--- config.mk ---
export PLATFORM = asap7
export DESIGN_NAME = fetch_queue
export DESIGN_NICKNAME = d
export VERILOG_FILES = /design/src/rtl/fetch_pkg.sv /design/src/rtl/fq_fifo.sv /design/src/rtl/fetch_queue.sv
export SDC_FILE = /design/constraint.sdc
export NUM_CORES = 1
export LEC_CHECK = 0
export ABC_CLOCK_PERIOD_IN_PS = 1180
export BUFFER_PORTS_ARGS = -buffer_cell BUFx2_ASAP7_75t_R
export CORE_MARGIN = 1
export CORE_UTILIZATION = 64
export CORNER = WC
export DETAILED_ROUTE_END_ITERATION = 8
export PLACE_DENSITY_LB_ADDON = 0.15
export SYNTH_ARGS = -nofsm -noshare
export SYNTH_HDL_FRONTEND = slang
export SYNTH_SLANG_ARGS = --single-unit
--- constraint.sdc ---
# times in ps, capacitances in fF
create_clock -name clk -period 1180 [get_ports clk]
set_input_delay 295 -clock clk [delete_from_list [all_inputs] [get_ports clk]]
set_output_delay 295 -clock clk [all_outputs]
set_load 0.5 [all_outputs]
--- src/rtl/fetch_pkg.sv ---
// Shared types and constants for the instruction prefetch queue.
package fetch_pkg;

    localparam int unsigned FQ_DATA_WIDTH = 32;
    localparam int unsigned FQ_ADDR_WIDTH = 32;
    localparam int unsigned FQ_PC_STEP    = 4;

    typedef enum logic [1:0] {
        FQ_IDLE,
        FQ_FETCH,
        FQ_HOLD
    } fq_state_t;

    typedef struct packed {
        logic [FQ_DATA_WIDTH-1:0] instr;
        logic [FQ_ADDR_WIDTH-1:0] pc;
    } fq_entry_t;

endpackage

--- src/rtl/fq_fifo.sv ---
// In-order DEPTH-entry FIFO of fetched {instr, pc} entries with synchronous flush.
module fq_fifo
    import fetch_pkg::*;
#(
    parameter int unsigned DEPTH   = 4,
    parameter type         entry_t = fq_entry_t
) (
    input  logic                   clk,
    input  logic                   rst,
    input  logic                   flush,
    input  logic                   push,
    input  entry_t                 din,
    input  logic                   pop,
    output entry_t                 dout,
    output logic [$clog2(DEPTH):0] count,
    output logic                   empty,
    output logic                   full
);

    localparam int unsigned PW = $clog2(DEPTH);

    entry_t          mem [DEPTH];
    logic [PW-1:0]   rd_ptr;
    logic [PW-1:0]   wr_ptr;

    always_ff @(posedge clk or negedge rst) begin
        if (!rst) begin
            rd_ptr <= '0;
            wr_ptr <= '0;
            count  <= '0;
        end else if (flush) begin
            rd_ptr <= '0;
            wr_ptr <= '0;
            count  <= '0;
        end else begin
            if (push) wr_ptr <= wr_ptr + PW'(1);
            if (pop)  rd_ptr <= rd_ptr + PW'(1);
            count <= count + (PW+1)'(push) - (PW+1)'(pop);
        end
    end

    always_ff @(posedge clk) begin
        if (push && !flush) mem[wr_ptr] <= din;
    end

    assign dout  = mem[rd_ptr];
    assign empty = (count == '0);
    assign full  = (count == (PW+1)'(DEPTH));

endmodule

--- src/rtl/fetch_queue.sv ---
// Instruction prefetch queue: sequential fetch with credit-limited requests and redirect flush.
// Optional same-cycle response bypass when FETCH_QUEUE_BYPASS_EN is defined.
module fetch_queue
    import fetch_pkg::*;
#(
    parameter int unsigned           DATA_WIDTH = 32,
    parameter int unsigned           ADDR_WIDTH = 32,
    parameter int unsigned           DEPTH      = 4,
    parameter logic [ADDR_WIDTH-1:0] RESET_PC   = '0
) (
    input  logic                  clk,
    input  logic                  rst,
    input  logic                  trigger,
    input  logic                  redirect,
    input  logic [ADDR_WIDTH-1:0] redirect_pc,
    output logic                  imem_req_valid,
    input  logic                  imem_req_ready,
    output logic [ADDR_WIDTH-1:0] imem_req_addr,
    input  logic                  imem_resp_valid,
    input  logic [DATA_WIDTH-1:0] imem_resp_data,
    output logic                  instr_valid,
    input  logic                  instr_ready,
    output logic [DATA_WIDTH-1:0] instr,
    output logic [ADDR_WIDTH-1:0] instr_pc,
    output logic [ADDR_WIDTH-1:0] instr_pc_plus4
);

    localparam int unsigned           CW      = $clog2(DEPTH) + 1;
    localparam logic [ADDR_WIDTH-1:0] PC_STEP = ADDR_WIDTH'(FQ_PC_STEP);

    typedef struct packed {
        logic [DATA_WIDTH-1:0] instr;
        logic [ADDR_WIDTH-1:0] pc;
    } entry_t;

    fq_state_t             state, state_nxt;
    logic [ADDR_WIDTH-1:0] fetch_pc, resp_pc, redirect_base;
    logic [CW-1:0]         outstanding, drop, count;
    logic                  req_fire, resp_keep, push, pop, empty, full, head_valid;
    entry_t                din, head, out_entry;

    assign redirect_base  = redirect_pc & ~ADDR_WIDTH'(3);
    assign imem_req_valid = (state == FQ_FETCH) && !redirect
                            && (({1'b0, count} + {1'b0, outstanding}) < (CW+1)'(DEPTH));
    assign imem_req_addr  = fetch_pc;
    assign req_fire       = imem_req_valid && imem_req_ready;
    assign resp_keep      = imem_resp_valid && (drop == '0) && !redirect;

    always_ff @(posedge clk or negedge rst) begin
        if (!rst) state <= FQ_IDLE;
        else      state <= state_nxt;
    end

    always_comb begin
        state_nxt = state;
        case (state)
            FQ_IDLE:  if (trigger)  state_nxt = FQ_FETCH;
            FQ_FETCH: if (!trigger) state_nxt = FQ_HOLD;
            FQ_HOLD:  if (trigger)  state_nxt = FQ_FETCH;
            default:  state_nxt = FQ_IDLE;
        endcase
    end

    // On redirect, requests still in flight become the drop budget; a response in the same cycle is already gone.
    always_ff @(posedge clk or negedge rst) begin
        if (!rst) begin
            fetch_pc    <= RESET_PC;
            resp_pc     <= RESET_PC;
            outstanding <= '0;
            drop        <= '0;
        end else begin
            outstanding <= outstanding + CW'(req_fire) - CW'(imem_resp_valid);
            if (redirect) begin
                fetch_pc <= redirect_base;
                resp_pc  <= redirect_base;
                drop     <= outstanding - CW'(imem_resp_valid);
            end else begin
                if (req_fire)  fetch_pc <= fetch_pc + PC_STEP;
                if (resp_keep) resp_pc  <= resp_pc + PC_STEP;
                if (imem_resp_valid && (drop != '0)) drop <= drop - CW'(1);
            end
        end
    end

    assign din = '{instr: imem_resp_data, pc: resp_pc};

`ifdef FETCH_QUEUE_BYPASS_EN
    logic bypass;
    assign bypass     = empty && resp_keep;
    assign head_valid = !empty || bypass;
    assign out_entry  = empty ? din : head;
    assign push       = resp_keep && !(bypass && instr_ready);
`else
    assign head_valid = !empty;
    assign out_entry  = head;
    assign push       = resp_keep;
`endif

    assign pop = !empty && instr_ready;

    fq_fifo #(
        .DEPTH   (DEPTH),
        .entry_t (entry_t)
    ) u_fifo (
        .clk   (clk),
        .rst   (rst),
        .flush (redirect),
        .push  (push),
        .din   (din),
        .pop   (pop),
        .dout  (head),
        .count (count),
        .empty (empty),
        .full  (full)
    );

    assign instr_valid    = head_valid;
    assign instr          = head_valid ? out_entry.instr : '0;
    assign instr_pc       = head_valid ? out_entry.pc : '0;
    assign instr_pc_plus4 = head_valid ? (out_entry.pc + PC_STEP) : '0;

    a_no_overflow: assert property (@(posedge clk) disable iff (!rst) !(push && full && !pop));

endmodule

; ---- After elaboration in Yosys (flattened, before gate mapping)
; Memory sizes are Yosys's and may differ from the RTL's.
; Cells that the tools add are included.
[totals]
register_bits = 79
latch_bits = 0
mem_bits_rw = 256
rom_bits = 0
in_bits = 71
out_inout_bits = 130
elab_cells = 65
mem_count = 1
[mem_list]
columns = memory, depth, word_bits, read_ports, rd_clocked_by_memory_dff, write_ports, line_no
row1 = u_fifo.mem, 4, 64, 1, 0, 1, fq_fifo.sv:22  ; entry_t mem [DEPTH];
[classes]
addsub = 12
n_mul = 0
div_mod_pow = 0
n_lt_le_gt_ge = 1
n_eq_ne = 4
shift = 0
mux = 19
n_bitwise = 0
n_reduce_logical = 20
[ops]
columns = op, count
row1 = $mux 32, 7
row2 = $add 32x3->32 const B, 3
row3 = $mux 2, 6
row4 = $mux 3, 3
row5 = $sub 3x1->3, 3
row6 = $logic_and 1x1->1, 8
row7 = $reduce_bool 2->1, 4
row8 = $add 3x1->3, 2
row9 = $logic_not 3->1, 2
row10 = $add 2x1->2 const B, 2
row11 = $add 3x3->4, 1
row12 = $lt 4x3->1 const B, 1
row13 = $pmux 2 s2, 1
row14 = $reduce_bool 3->1, 1
row15 = $sub 3x1->3 const B, 1
row16 = $eq 2x1->1 const B, 1
row17 = $eq 2x2->1 const B, 1
row18 = $logic_not 1->1, 2
row19 = $logic_not 2->1, 1
row20 = $mux 1, 2
row21 = $ne 2x1->1 const B, 1
row22 = $ne 2x2->1 const B, 1
row23 = $reduce_and 2->1, 1
row24 = $reduce_or 2->1, 1

; ---- Logic depth before layout (Yosys ltp)
; Gate-level depths: netlist of run 1.
[logic_depth]
depth_word = 6
depth_mapped = 11
depth_no_buf = 10

; ---- By module
; From an unflattened synthesis of run 1, not the netlist that was laid out.
[hier_totals]
cells_unflattened = 2178
area_unflattened_um2 = 264.904
[by_module_without_submodules]
columns = mod, n_inst, cells_per_inst, area_per_inst_um2, seq_area_each_um2
row1 = fq_fifo, 1, 1541, 185.443, 77.303
row2 = fetch_queue, 1, 637, 79.461, 25.777

; ---- Worst setup path before layout of run 1
; No wires, ideal clock.
[synth_path]
kind = reg2out
start = reg u_fifo.rd_ptr[1]
end = out instr_pc_plus4[25]
arrival_ps = 553.6
required_time_ps = 885.0
setup_slack_ps = 331.4
stages_incl_launch_ff = 10
path_buffers = 2
cell_sequence = DFFASRHQNx1 -> INVx1 -> BUFx2 -> OA211x2 -> OA222x2 -> AND4x1 -> AND3x1 -> BUFx2 -> AND3x1 -> OA21x2
[synth_via]
elab_chain_len = 3
[synth_lines]
columns = element, line_no
row1 = "start, declared", fq_fifo.sv:23  ; logic [PW-1:0] rd_ptr;
row2 = "start signal, assigned", fq_fifo.sv:37  ; if (pop) rd_ptr <= rd_ptr + PW'(1);
row3 = $mem_v2 4x64, -
row4 = $add 32x3->32, fetch_queue.sv:120  ; assign instr_pc_plus4 = head_valid ? (out_entry.pc + PC_STEP) : '0;
row5 = $mux 32, fetch_queue.sv:120
row6 = "end, declared", fetch_queue.sv:25  ; output logic [ADDR_WIDTH-1:0] instr_pc_plus4
; Every way passes these cells.

; ---- Worst setup path in the final report of run 1
[layout_path]
start = reg u_fifo.rd_ptr[1]
end = out instr_pc_plus4[24]
; The elaborated chain is that of the path after synthesis.

==> flow_summary.json, run 1 <==
{
  "status": "finished with violations",
  "failed_checks": "slew limit",
  "period_minus_slack_ps": 1125,
  "timing_hold_violations_final": 0,
  "drt_wl_total_um": 4711,
  "nets": 2130,
  "whs_ps": 75.71,
  "power.leakage_uw": 3.193,
  "rows": 71,
  "core_area_um2": 372.7,
  "r2r_slack_ps": 477,
  "area_growth_pct": 9.143,
  "setup-violations-final": 0,
  "cts_buffers": 40,
  "post-dp-hpwl_um": 3140,
  "clockRootBuffer": "BUFx4",
  "ir_worst_vdd_uv": 1349,
  "crit_path_end_kind": "output pin",
  "setup_tns_ps": 0,
  "grt_pass1_vias": 15440,
  "grt_usage_pct": 12.27,
  "cp.arrival_ps": 830,
  "postRouteAntennaNets": 0,
  "r2r-start": "u_fifo.count[1]$_DFF_PN0_",
  "portBuffers": 192,
  "reg2reg_depth": 11,
  "dr.pass1.iters": 6,
  "max_freq_ghz": 0.8890,
  "r2r-end": "u_fifo.count[2]$_DFF_PN0_",
  "drt_iter0_drc": 439,
  "power.density_nw_per_um2": 3876,
  "hold_path_end": "u_fifo.mem[1][10]$_DFFE_PP_",
  "antennaDiodeCount": 0,
  "gp_congestion": 0.5585,
  "slew_viol_final": 21,
  "fin_skew_ps": 11.10,
  "yosysWarnings": 1,
  "synth-seq-area-share_pct": 41.54,
  "pin_count": 201,
  "min_from": "u_fifo.mem[1][10]$_DFFE_PP_",
  "cp_common_cell": "AND3x1",
  "finalCritPeriodShare_pct": 95.32,
  "routed-via-count": 16780,
  "h-tree-depth": 2,
  "drc": 0,
  "fp.dieArea_um2": 460.8,
  "syn_inst": 1866,
  "fp.dieW_um": 21.47,
  "post_cts_resized": 0,
  "rsz0062_at_grt": "false",
  "clk-insertion-delay-late_ps": 142,
  "grt-ovfl-total": 0,
  "die_h_um": 21.47,
  "crit_path_cell_trace": "BUFx3, OA211x2, OA222x2, AND3x1, AND3x1, AND3x1, NOR3x1, BUFx2",
  "post-cts-setup-buffers": 0,
  "clkTransAtPathRegs_ps": 22,
  "vias_per_cell": 7.536,
  "post_synth_num_cell_types": 38,
  "crit_type": "flip-flop to output pin",
  "grt_first_pass_wirelength_um": 7486,
  "worstMarginPinSlew_ps": 326.8,
  "final_cell_mix": "DFFHQNx1, AND2x2, BUFx2",
  "worstPathMaxFanout": 63,
  "crit_slowest_cell": "BUFx3",
  "hold_depth": 1,
  "avgSynthCellArea_um2": 0.1300,
  "cts_tree": "built",
  "wl_per_cell_um": 2.116,
  "slew_headroom_pct": -2.124,
  "min_path_type": "flip-flop to flip-flop",
  "ctsHoldBuffers": 0,
  "cts.sinks": 323,
  "ys_seq_elements": 323,
  "syn_area_um2": 242.5,
  "critPathRequiredTime_ps": 885,
  "synth_top_flop_cell": "DFFHQNx1",
  "grt_max_degree": 109,
  "final_common_cell": "DFFHQNx1",
  "n_fill_cell": 2026,
  "clk_path_buf_depth": 3,
  "start_util_pct": 65.08,
  "max_stage_delay_ps": 128,
  "ys_async_sr_fraction_pct": 23.22,
  "worstSetupStartpointType": "flip-flop",
  "drive_gt1_share_pct": 39.40,
  "cap_violations": 0
}
==> final cells by class <==
type                            instances  area, um2  area share [%]
Clock buffer                           63      8.719           3.294
Clock inverter                          6     0.3208          0.1212
Inverter                              159      7.028           2.655
Multi-Input combinational cell       1235      123.9           46.82
Sequential cell                       323      100.7           38.06
Tap cell                              142      4.141           1.564
Tie cell                               81      3.543           1.338
Timing Repair Buffer                  217      16.29           6.152
==> synthesized netlist by cell type (all sizes together) (2+ instances only) <==
master	number	share of area, %
AND4	8	0.34
NOR3	5	0.33
OA222	6	0.43
AND2	219	7.9
AOI21	81	3.9
AO211	8	0.77
AO221	4	0.24
OR2	39	1.4
AO32	9	0.43
XOR2	25	1.7
OR5	9	0.43
NAND2	178	6.4
OR3	34	1.2
INV	159	2.9
AND3	34	1.2
XNOR2	27	1.8
AOI211	3	0.22
AOI22	2	0.12
NAND3	4	0.26
DFFASRHQN	75	12
NOR2	78	2.8
BUF	147	4.5
FA	2	0.17
AO21	204	7.4
AND5	3	0.14
DFFHQN	248	30
OA21	96	4.0
OA211	112	5.4
OR4	19	0.80
OAI21	22	1.1
==> where the power goes <==
part	switching [uW]	total (uW)	internal, uW
clock network	86.8	192	105
logic	193	455	259
registers	43.0	379	335
==> state kept, by name, indices dropped and copies added (netlist names) <==
register,count
drop,3
imem_req_addr,30
outstanding,3
resp_pc,30
state,2
u_fifo.count,3
u_fifo.mem,248
u_fifo.rd_ptr,2
u_fifo.wr_ptr,2
==> worst max-delay path, delay by kind of cell (launching register included) <==
| kind | cells | cell delay [ps] |
|---|---|---|
| simple gates | 4 | 282 |
| buf+inv | 2 | 165 |
| flops | 1 | 93 |
| compound gates | 2 | 141 |
==> cell families (layout without fill, tap and decap cells) <==
family          Yosys count  after routing  synth area share (%)
compound gates          550            550                 24.14
xor+xnor                 52             52                 3.439
fa+ha+maj                 3              3                0.2224
buf+inv                 306            445                 7.328
flops                   323            323                 41.54
other cells               2             81               0.03607
simple gates            630            630                 23.30
==> routing by layer <==
metal / global-route usage (%) / up-vias / wire, um
M1: - / 6504 / -
M2: 29.90 / 9069 / 1792
M3: 24.20 / 1049 / 2223
M4: 3.373 / 153 / 568
M5: 2.532 / 0 / 127
M6: 0 / 0 / 0
M7: 0 / - / 0
==> per-stage QoR <==
step	instances	utilization (%)	total power, uW	instance area [um2]	setup slack [ps]
after floorplan	1945	-	737.3	246.0	331.4
after global placement	2157	68.61	837.3	255.7	208.2
after detailed placement	2157	68.61	843.9	255.7	198.2
after CTS	2226	71.03	1031	264.7	44.75
after global routing	2226	71.03	1065	264.7	8.103
final	2226	71.03	1026	264.7	55.19
==> how the worst max path moves through the flow <==
stage,startpoint,cells past startpoint,slack (ps),endpoint
finish,u_fifo.rd_ptr[1]$_DFFE_PN0P_,8,55,instr_pc_plus4[24]
global route,u_fifo.rd_ptr[1]$_DFFE_PN0P_,8,8,instr_pc_plus4[26]
CTS,u_fifo.rd_ptr[1]$_DFFE_PN0P_,8,45,instr_pc_plus4[24]
detailed placement,u_fifo.rd_ptr[1]$_DFFE_PN0P_,8,198,instr_pc_plus4[24]
global placement,u_fifo.rd_ptr[1]$_DFFE_PN0P_,8,208,instr_pc_plus4[26]
floorplan,u_fifo.rd_ptr[1]$_DFFE_PN0P_,9,331,instr_pc_plus4[25]
Note: power is estimated with default switching activity, not from simulation.
==> inputs of run 2 (changes only) <==
--- a/config.mk
+++ b/config.mk
@@ -5,13 +5,15 @@
 export SDC_FILE = /design/constraint.sdc
 export NUM_CORES = 1
 export LEC_CHECK = 0
-export ABC_CLOCK_PERIOD_IN_PS = 1180
+export ABC_CLOCK_PERIOD_IN_PS = 1150
 export BUFFER_PORTS_ARGS = -buffer_cell BUFx2_ASAP7_75t_R
 export CORE_MARGIN = 1
-export CORE_UTILIZATION = 64
+export CORE_UTILIZATION = 60
 export CORNER = WC
 export DETAILED_ROUTE_END_ITERATION = 8
+export GPL_TIMING_DRIVEN = 0
 export PLACE_DENSITY_LB_ADDON = 0.15
+export SKIP_CTS_REPAIR_TIMING = 1
 export SYNTH_ARGS = -nofsm -noshare
 export SYNTH_HDL_FRONTEND = slang
 export SYNTH_SLANG_ARGS = --single-unit
==> constraint.sdc (replaced) <==
# times in ps, capacitances in fF
create_clock -name clk -period 1150 [get_ports clk]
set_input_delay 287.5 -clock clk [delete_from_list [all_inputs] [get_ports clk]]
set_output_delay 287.5 -clock clk [all_outputs]
set_load 0.5 [all_outputs]
==> flow_summary.json, run 2 (synthesized netlist as in run 1, its figures left out) <==
{
  "postRouteAntennaNets": 0,
  "pre_cts_ws_ps": 186.9,
  "switching_power_uw": 353.7,
  "nets": 2256,
  "drc": 0,
  "fp.dieW_um": 22.11,
  "grt_first_pass_wirelength_um": 8538,
  "die_h_um": 22.11,
  "clock_power_share_pct": 19.8,
  "slew_viol_final": 0,
  "period_minus_slack_ps": 1100,
  "finalWorstSetupSlack_ps": 50.38,
  "drt_wl_total_um": 5577,
  "crit_path_end_kind": "output pin",
  "cts_buffers": 41,
  "post-dp-hpwl_um": 4173,
  "final_common_cell": "BUFx2",
  "final_cell_mix": "BUFx2, DFFHQNx1, AND2x2",
  "portBuffers": 191,
  "crit_type": "flip-flop to output pin",
  "antennaDiodeCount": 0,
  "swShare_pct": 32.09,
  "clockRootBuffer": "BUFx4",
  "pin_count": 201,
  "rsz0062_at_grt": "false",
  "dr.pass1.iters": 4,
  "max_freq_ghz": 0.9094,
  "grt_max_degree": 27,
  "grt_busiest_layer": "M2",
  "area_growth_pct": 13.51,
  "grt_pass1_vias": 16370,
  "wl_per_cell_um": 2.363,
  "m4_usage_pct": 3.859,
  "power_frac_comb_pct": 45.2,
  "clk_path_buf_depth": 3,
  "worstMarginPinSlew_ps": 135.2,
  "fp.dieArea_um2": 488.6,
  "ir_worst_vdd_uv": 1667,
  "rows": 74,
  "worstPathMaxFanout": 10,
  "worstSetupStartpointType": "flip-flop",
  "pwr-share-seq_pct": 35.0,
  "multi_input_area_um2": 123.9,
  "clkTransAtPathRegs_ps": 23,
  "status": "finished, final reports clean",
  "vias_per_cell": 7.608,
  "gr-usage-m2_pct": 33.09,
  "setup_tns_ps": 0,
  "power.density_nw_per_um2": 4004,
  "clk-insertion-delay-late_ps": 148,
  "largest-register": "u_fifo.mem",
  "power.leakage_uw": 3.401,
  "core_area_um2": 400.3,
  "setup-violations-final": 0,
  "start_util_pct": 60.59,
  "routed-via-count": 17960,
  "h-tree-depth": 2,
  "grt-ovfl-total": 0,
  "gp_congestion": 0.6042,
  "largest_register_ffs": 248,
  "cts_tree": "built",
  "drt_iter0_drc": 411,
  "finalCritPeriodShare_pct": 95.62,
  "cap_violations": 0,
  "grt_usage_pct": 13.63,
  "drive_gt1_share_pct": 42.95,
  "p_int_uw": 745.1,
  "cts.sinks": 323,
  "slew_headroom_pct": 57.75,
  "min_path_type": "flip-flop to flip-flop",
  "timing_hold_violations_final": 0,
  "ff_latch_area_um2": 100.7,
  "n_fill_cell": 2164,
  "critPathRequiredTime_ps": 863,
  "cp.arrival_ps": 812,
  "fin_skew_ps": 10.81,
  "m3_usage_pct": 27.03
}
## run 2: cell types whose count changed in the layout (fill, tap and decap cells not counted), moves of 2 or more
cell / before / now
BUFx10: 0 / 4
BUFx12: 0 / 2
BUFx2: 214 / 346
BUFx3: 12 / 7
BUFx4: 5 / 10
BUFx4f: 7 / 4
BUFx5: 5 / 0
BUFx8: 36 / 38
INVx2: 3 / 1
INVx3: 3 / 1
## run 2: final cells by class
class                   instances  area share, %
tie cells                      81          1.287
flip-flops and latches        323          36.60
well taps                     148          1.568
repair buffers                195          5.402
inverters                     159          2.532
plain buffers                 147          3.924
clock inverters                 1        0.02648
clock buffers                  71          3.649
multi-input cells            1235          45.02
## run 2: power groups by stage
stage                     Combinational [uW]  Clock (uW)  Sequential, uW
after CTS                                501         218             386
after global placement                   494           0             393
final                                    499         218             386
after global routing                     525         227             389
after detailed placement                 500           0             394
after floorplan                          368           0             388
## run 2: worst paths after layout
kind                                                   start                            end  slack [ps]  cells after the start
worst min register to register    u_fifo.mem[2][6]$_DFFE_PP_     u_fifo.mem[2][6]$_DFFE_PP_          75                      1
worst max register to register       resp_pc[14]$_DFFE_PN0P_        resp_pc[31]$_DFFE_PN0P_         505                      7
max in group asynchronous                                rst        resp_pc[17]$_DFFE_PN0P_         863                      3
min in group asynchronous                                rst  imem_req_addr[29]$_DFFE_PN0P_         140                      1
worst max-delay path            u_fifo.rd_ptr[0]$_DFFE_PN0P_             instr_pc_plus4[31]          50                     11
worst min-delay path              u_fifo.mem[2][6]$_DFFE_PP_     u_fifo.mem[2][6]$_DFFE_PP_          75                      1
## run 2: worst max-delay path: stages (launching register included)
cell	delay, ps
DFFASRHQNx1	81
BUFx3	39
BUFx2	60
INVx2	56
AO211x2	51
AOI22x1	39
AND3x1	69
BUFx2	69
AND4x1	81
AND3x1	51
NOR3x1	23
BUFx2	35
## run 2: through the flow
step	hold WS (ps)	util, %	instances	total power (uW)	instance area, um2
after floorplan	73.49	-	1945	756.5	246.0
after global placement	75.28	66.01	2284	886.8	264.2
after detailed placement	75.96	66.21	2287	893.2	265.0
after CTS	76.22	68.74	2359	1104	275.2
after global routing	79.00	68.78	2360	1141	275.3
final	75.43	68.78	2360	1102	275.3
## run 2: metal layers
layer / part of all wire, % / routed length (um)
M3: 47 / 2607
M6: 0 / 0
M2: 37 / 2089
M7: 0 / 0
M4: 13 / 712
M5: 3.0 / 166
==> inputs of run 3 (changes only) <==
--- a/config.mk
+++ b/config.mk
@@ -5,7 +5,7 @@
 export SDC_FILE = /design/constraint.sdc
 export NUM_CORES = 1
 export LEC_CHECK = 0
-export ABC_CLOCK_PERIOD_IN_PS = 1150
+export ABC_CLOCK_PERIOD_IN_PS = 1037
 export BUFFER_PORTS_ARGS = -buffer_cell BUFx2_ASAP7_75t_R
 export CORE_MARGIN = 1
 export CORE_UTILIZATION = 60
==> constraint.sdc (replaced) <==
# times in ps, capacitances in fF
create_clock -name clk -period 1037 [get_ports clk]
set_input_delay 259.25 -clock clk [delete_from_list [all_inputs] [get_ports clk]]
set_output_delay 259.25 -clock clk [all_outputs]
set_load 0.5 [all_outputs]
==> flow_summary.json, run 3 (synthesized netlist as in run 1, its figures left out) <==
{
  "p_int_uw": 828.5,
  "pin_count": 201,
  "gr-usage-m2_pct": 33.09,
  "ff_latch_area_um2": 100.7,
  "cts_tree": "built",
  "rows": 74,
  "grt_usage_pct": 13.63,
  "drc": 0,
  "crit_slowest_cell": "DFFASRHQNx1",
  "area_growth_pct": 13.74,
  "slew_headroom_pct": 57.93,
  "clkTransAtPathRegs_ps": 23,
  "crit_type": "flip-flop to output pin",
  "m3_usage_pct": 27.03,
  "slew_viol_final": 0,
  "clk-insertion-delay-late_ps": 149,
  "n_fill_cell": 2154,
  "status": "finished, final reports clean",
  "vias_per_cell": 7.657,
  "nets": 2256,
  "setup-violations-final": 0,
  "cts.sinks": 323,
  "grt_first_pass_wirelength_um": 8538,
  "critPathRequiredTime_ps": 778,
  "cap_violations": 0,
  "grt_pass1_vias": 16370,
  "clockRootBuffer": "BUFx4",
  "worstMarginPinSlew_ps": 134.6,
  "max_stage_delay_ps": 86,
  "drt_wl_total_um": 5595,
  "hold_depth": 1,
  "swShare_pct": 32.15,
  "cp.arrival_ps": 742,
  "m4_usage_pct": 3.859,
  "worstSetupStartpointType": "flip-flop",
  "drive_gt1_share_pct": 43.22,
  "core_area_um2": 400.3,
  "rsz0062_at_grt": "false",
  "pwr-share-seq_pct": 34.9,
  "post-dp-hpwl_um": 4173,
  "dr.pass1.iters": 4,
  "clk_path_buf_depth": 3,
  "power_frac_comb_pct": 45.4,
  "switching_power_uw": 394.2,
  "reg2reg_depth": 7,
  "grt-ovfl-total": 0,
  "postRouteAntennaNets": 0,
  "max_freq_ghz": 0.9983,
  "ir_worst_vdd_uv": 1859,
  "gp_congestion": 0.6042,
  "finalCritPeriodShare_pct": 96.60,
  "cts_buffers": 41,
  "wl_per_cell_um": 2.371,
  "final_common_cell": "BUFx2",
  "largest_register_ffs": 248,
  "multi_input_area_um2": 124.1,
  "pre_cts_ws_ps": 102.1,
  "grt_max_degree": 27,
  "start_util_pct": 60.59,
  "period_minus_slack_ps": 1002,
  "crit_path_end_kind": "output pin",
  "die_h_um": 22.11,
  "antennaDiodeCount": 0,
  "finalWorstSetupSlack_ps": 35.26,
  "power_uw": 1226,
  "fin_skew_ps": 11.10,
  "fp.dieArea_um2": 488.6,
  "largest-register": "u_fifo.mem",
  "grt_busiest_layer": "M2",
  "fp.dieW_um": 22.11,
  "h-tree-depth": 2,
  "r2r_slack_ps": 391,
  "drt_iter0_drc": 449,
  "final_cell_mix": "BUFx2, DFFHQNx1, AND2x2",
  "power.density_nw_per_um2": 4445,
  "crit_path_cell_trace": "BUFx3, BUFx3, BUFx2, AND2x2, AO211x2, AOI22x1, AND5x1, AND4x2, AND3x1, NOR3x1, BUFx2",
  "min_path_type": "flip-flop to flip-flop",
  "clock_power_share_pct": 19.7,
  "worstPathMaxFanout": 10,
  "portBuffers": 191,
  "power.leakage_uw": 3.423,
  "routed-via-count": 18070,
  "timing_hold_violations_final": 0
}
[run 3: cell types whose count changed in the layout (fill, tap and decap cells not counted), moves of 2 or more]
cell,delta
BUFx4f,+5
AND3x1,-2
AND4x2,+2
AND4x1,-2
BUFx2,-10
BUFx3,+4
[run 3: stage by stage]
stage               util [%]  TNS [ps]  hold slack, ps  instance area [um2]  std cells
finish                 68.92         0           75.46                275.9       2360
detailed placement     66.21         0           75.96                265.0       2287
global route           68.92         0           79.00                275.9       2360
global placement       66.01         0           75.28                264.2       2284
floorplan                  -         0           73.49                246.0       1945
CTS                    68.74    -492.5           76.22                275.2       2359
[run 3: cell type report]
cell class                      instances  share of cell area, %
Clock inverter                          1                0.02643
Tie cell                               81                  1.284
Timing Repair Buffer                  195                  5.391
Multi-Input combinational cell       1235                  44.99
Sequential cell                       323                  36.52
Clock buffer                           71                  3.642
Tap cell                              148                  1.564
Buffer                                147                  4.043
Inverter                              159                  2.537
[run 3: power by group through the flow]
stage	registers (uW)	clock network [uW]	logic, uW
floorplan	431	0	408
global placement	435	0	548
detailed placement	436	0	554
CTS	427	242	555
global route	431	252	585
finish	428	242	557
[run 3: path summary, 6_finish.rpt]
kind                                         startpoint                            end
setup reg to reg                resp_pc[14]$_DFFE_PN0P_        resp_pc[31]$_DFFE_PN0P_
max in group asynchronous                           rst        resp_pc[13]$_DFFE_PN0P_
min in group asynchronous                           rst  imem_req_addr[29]$_DFFE_PN0P_
hold reg to reg              u_fifo.mem[2][6]$_DFFE_PP_     u_fifo.mem[2][6]$_DFFE_PP_
hold / removal               u_fifo.mem[2][6]$_DFFE_PP_     u_fifo.mem[2][6]$_DFFE_PP_
setup / recovery           u_fifo.rd_ptr[0]$_DFFE_PN0P_             instr_pc_plus4[31]
[run 3: worst max-delay path: cells and delay by family, from the launching register on]
kind | cells | cell delay [ps]
compound gates | 2 | 72
buf+inv | 4 | 186
flops | 1 | 86
simple gates | 5 | 247
[run 3: per-layer routing]
| layer | vias up | wire length [um] | part of all wire, % |
|---|---|---|---|
| M1 | 6758 | - | - |
| M2 | 9788 | 2106 | 38 |
| M3 | 1343 | 2625 | 47 |
| M4 | 182 | 705 | 13 |
| M5 | 0 | 158 | 2.8 |
| M6 | 0 | 0 | 0 |
| M7 | - | 0 | 0 |
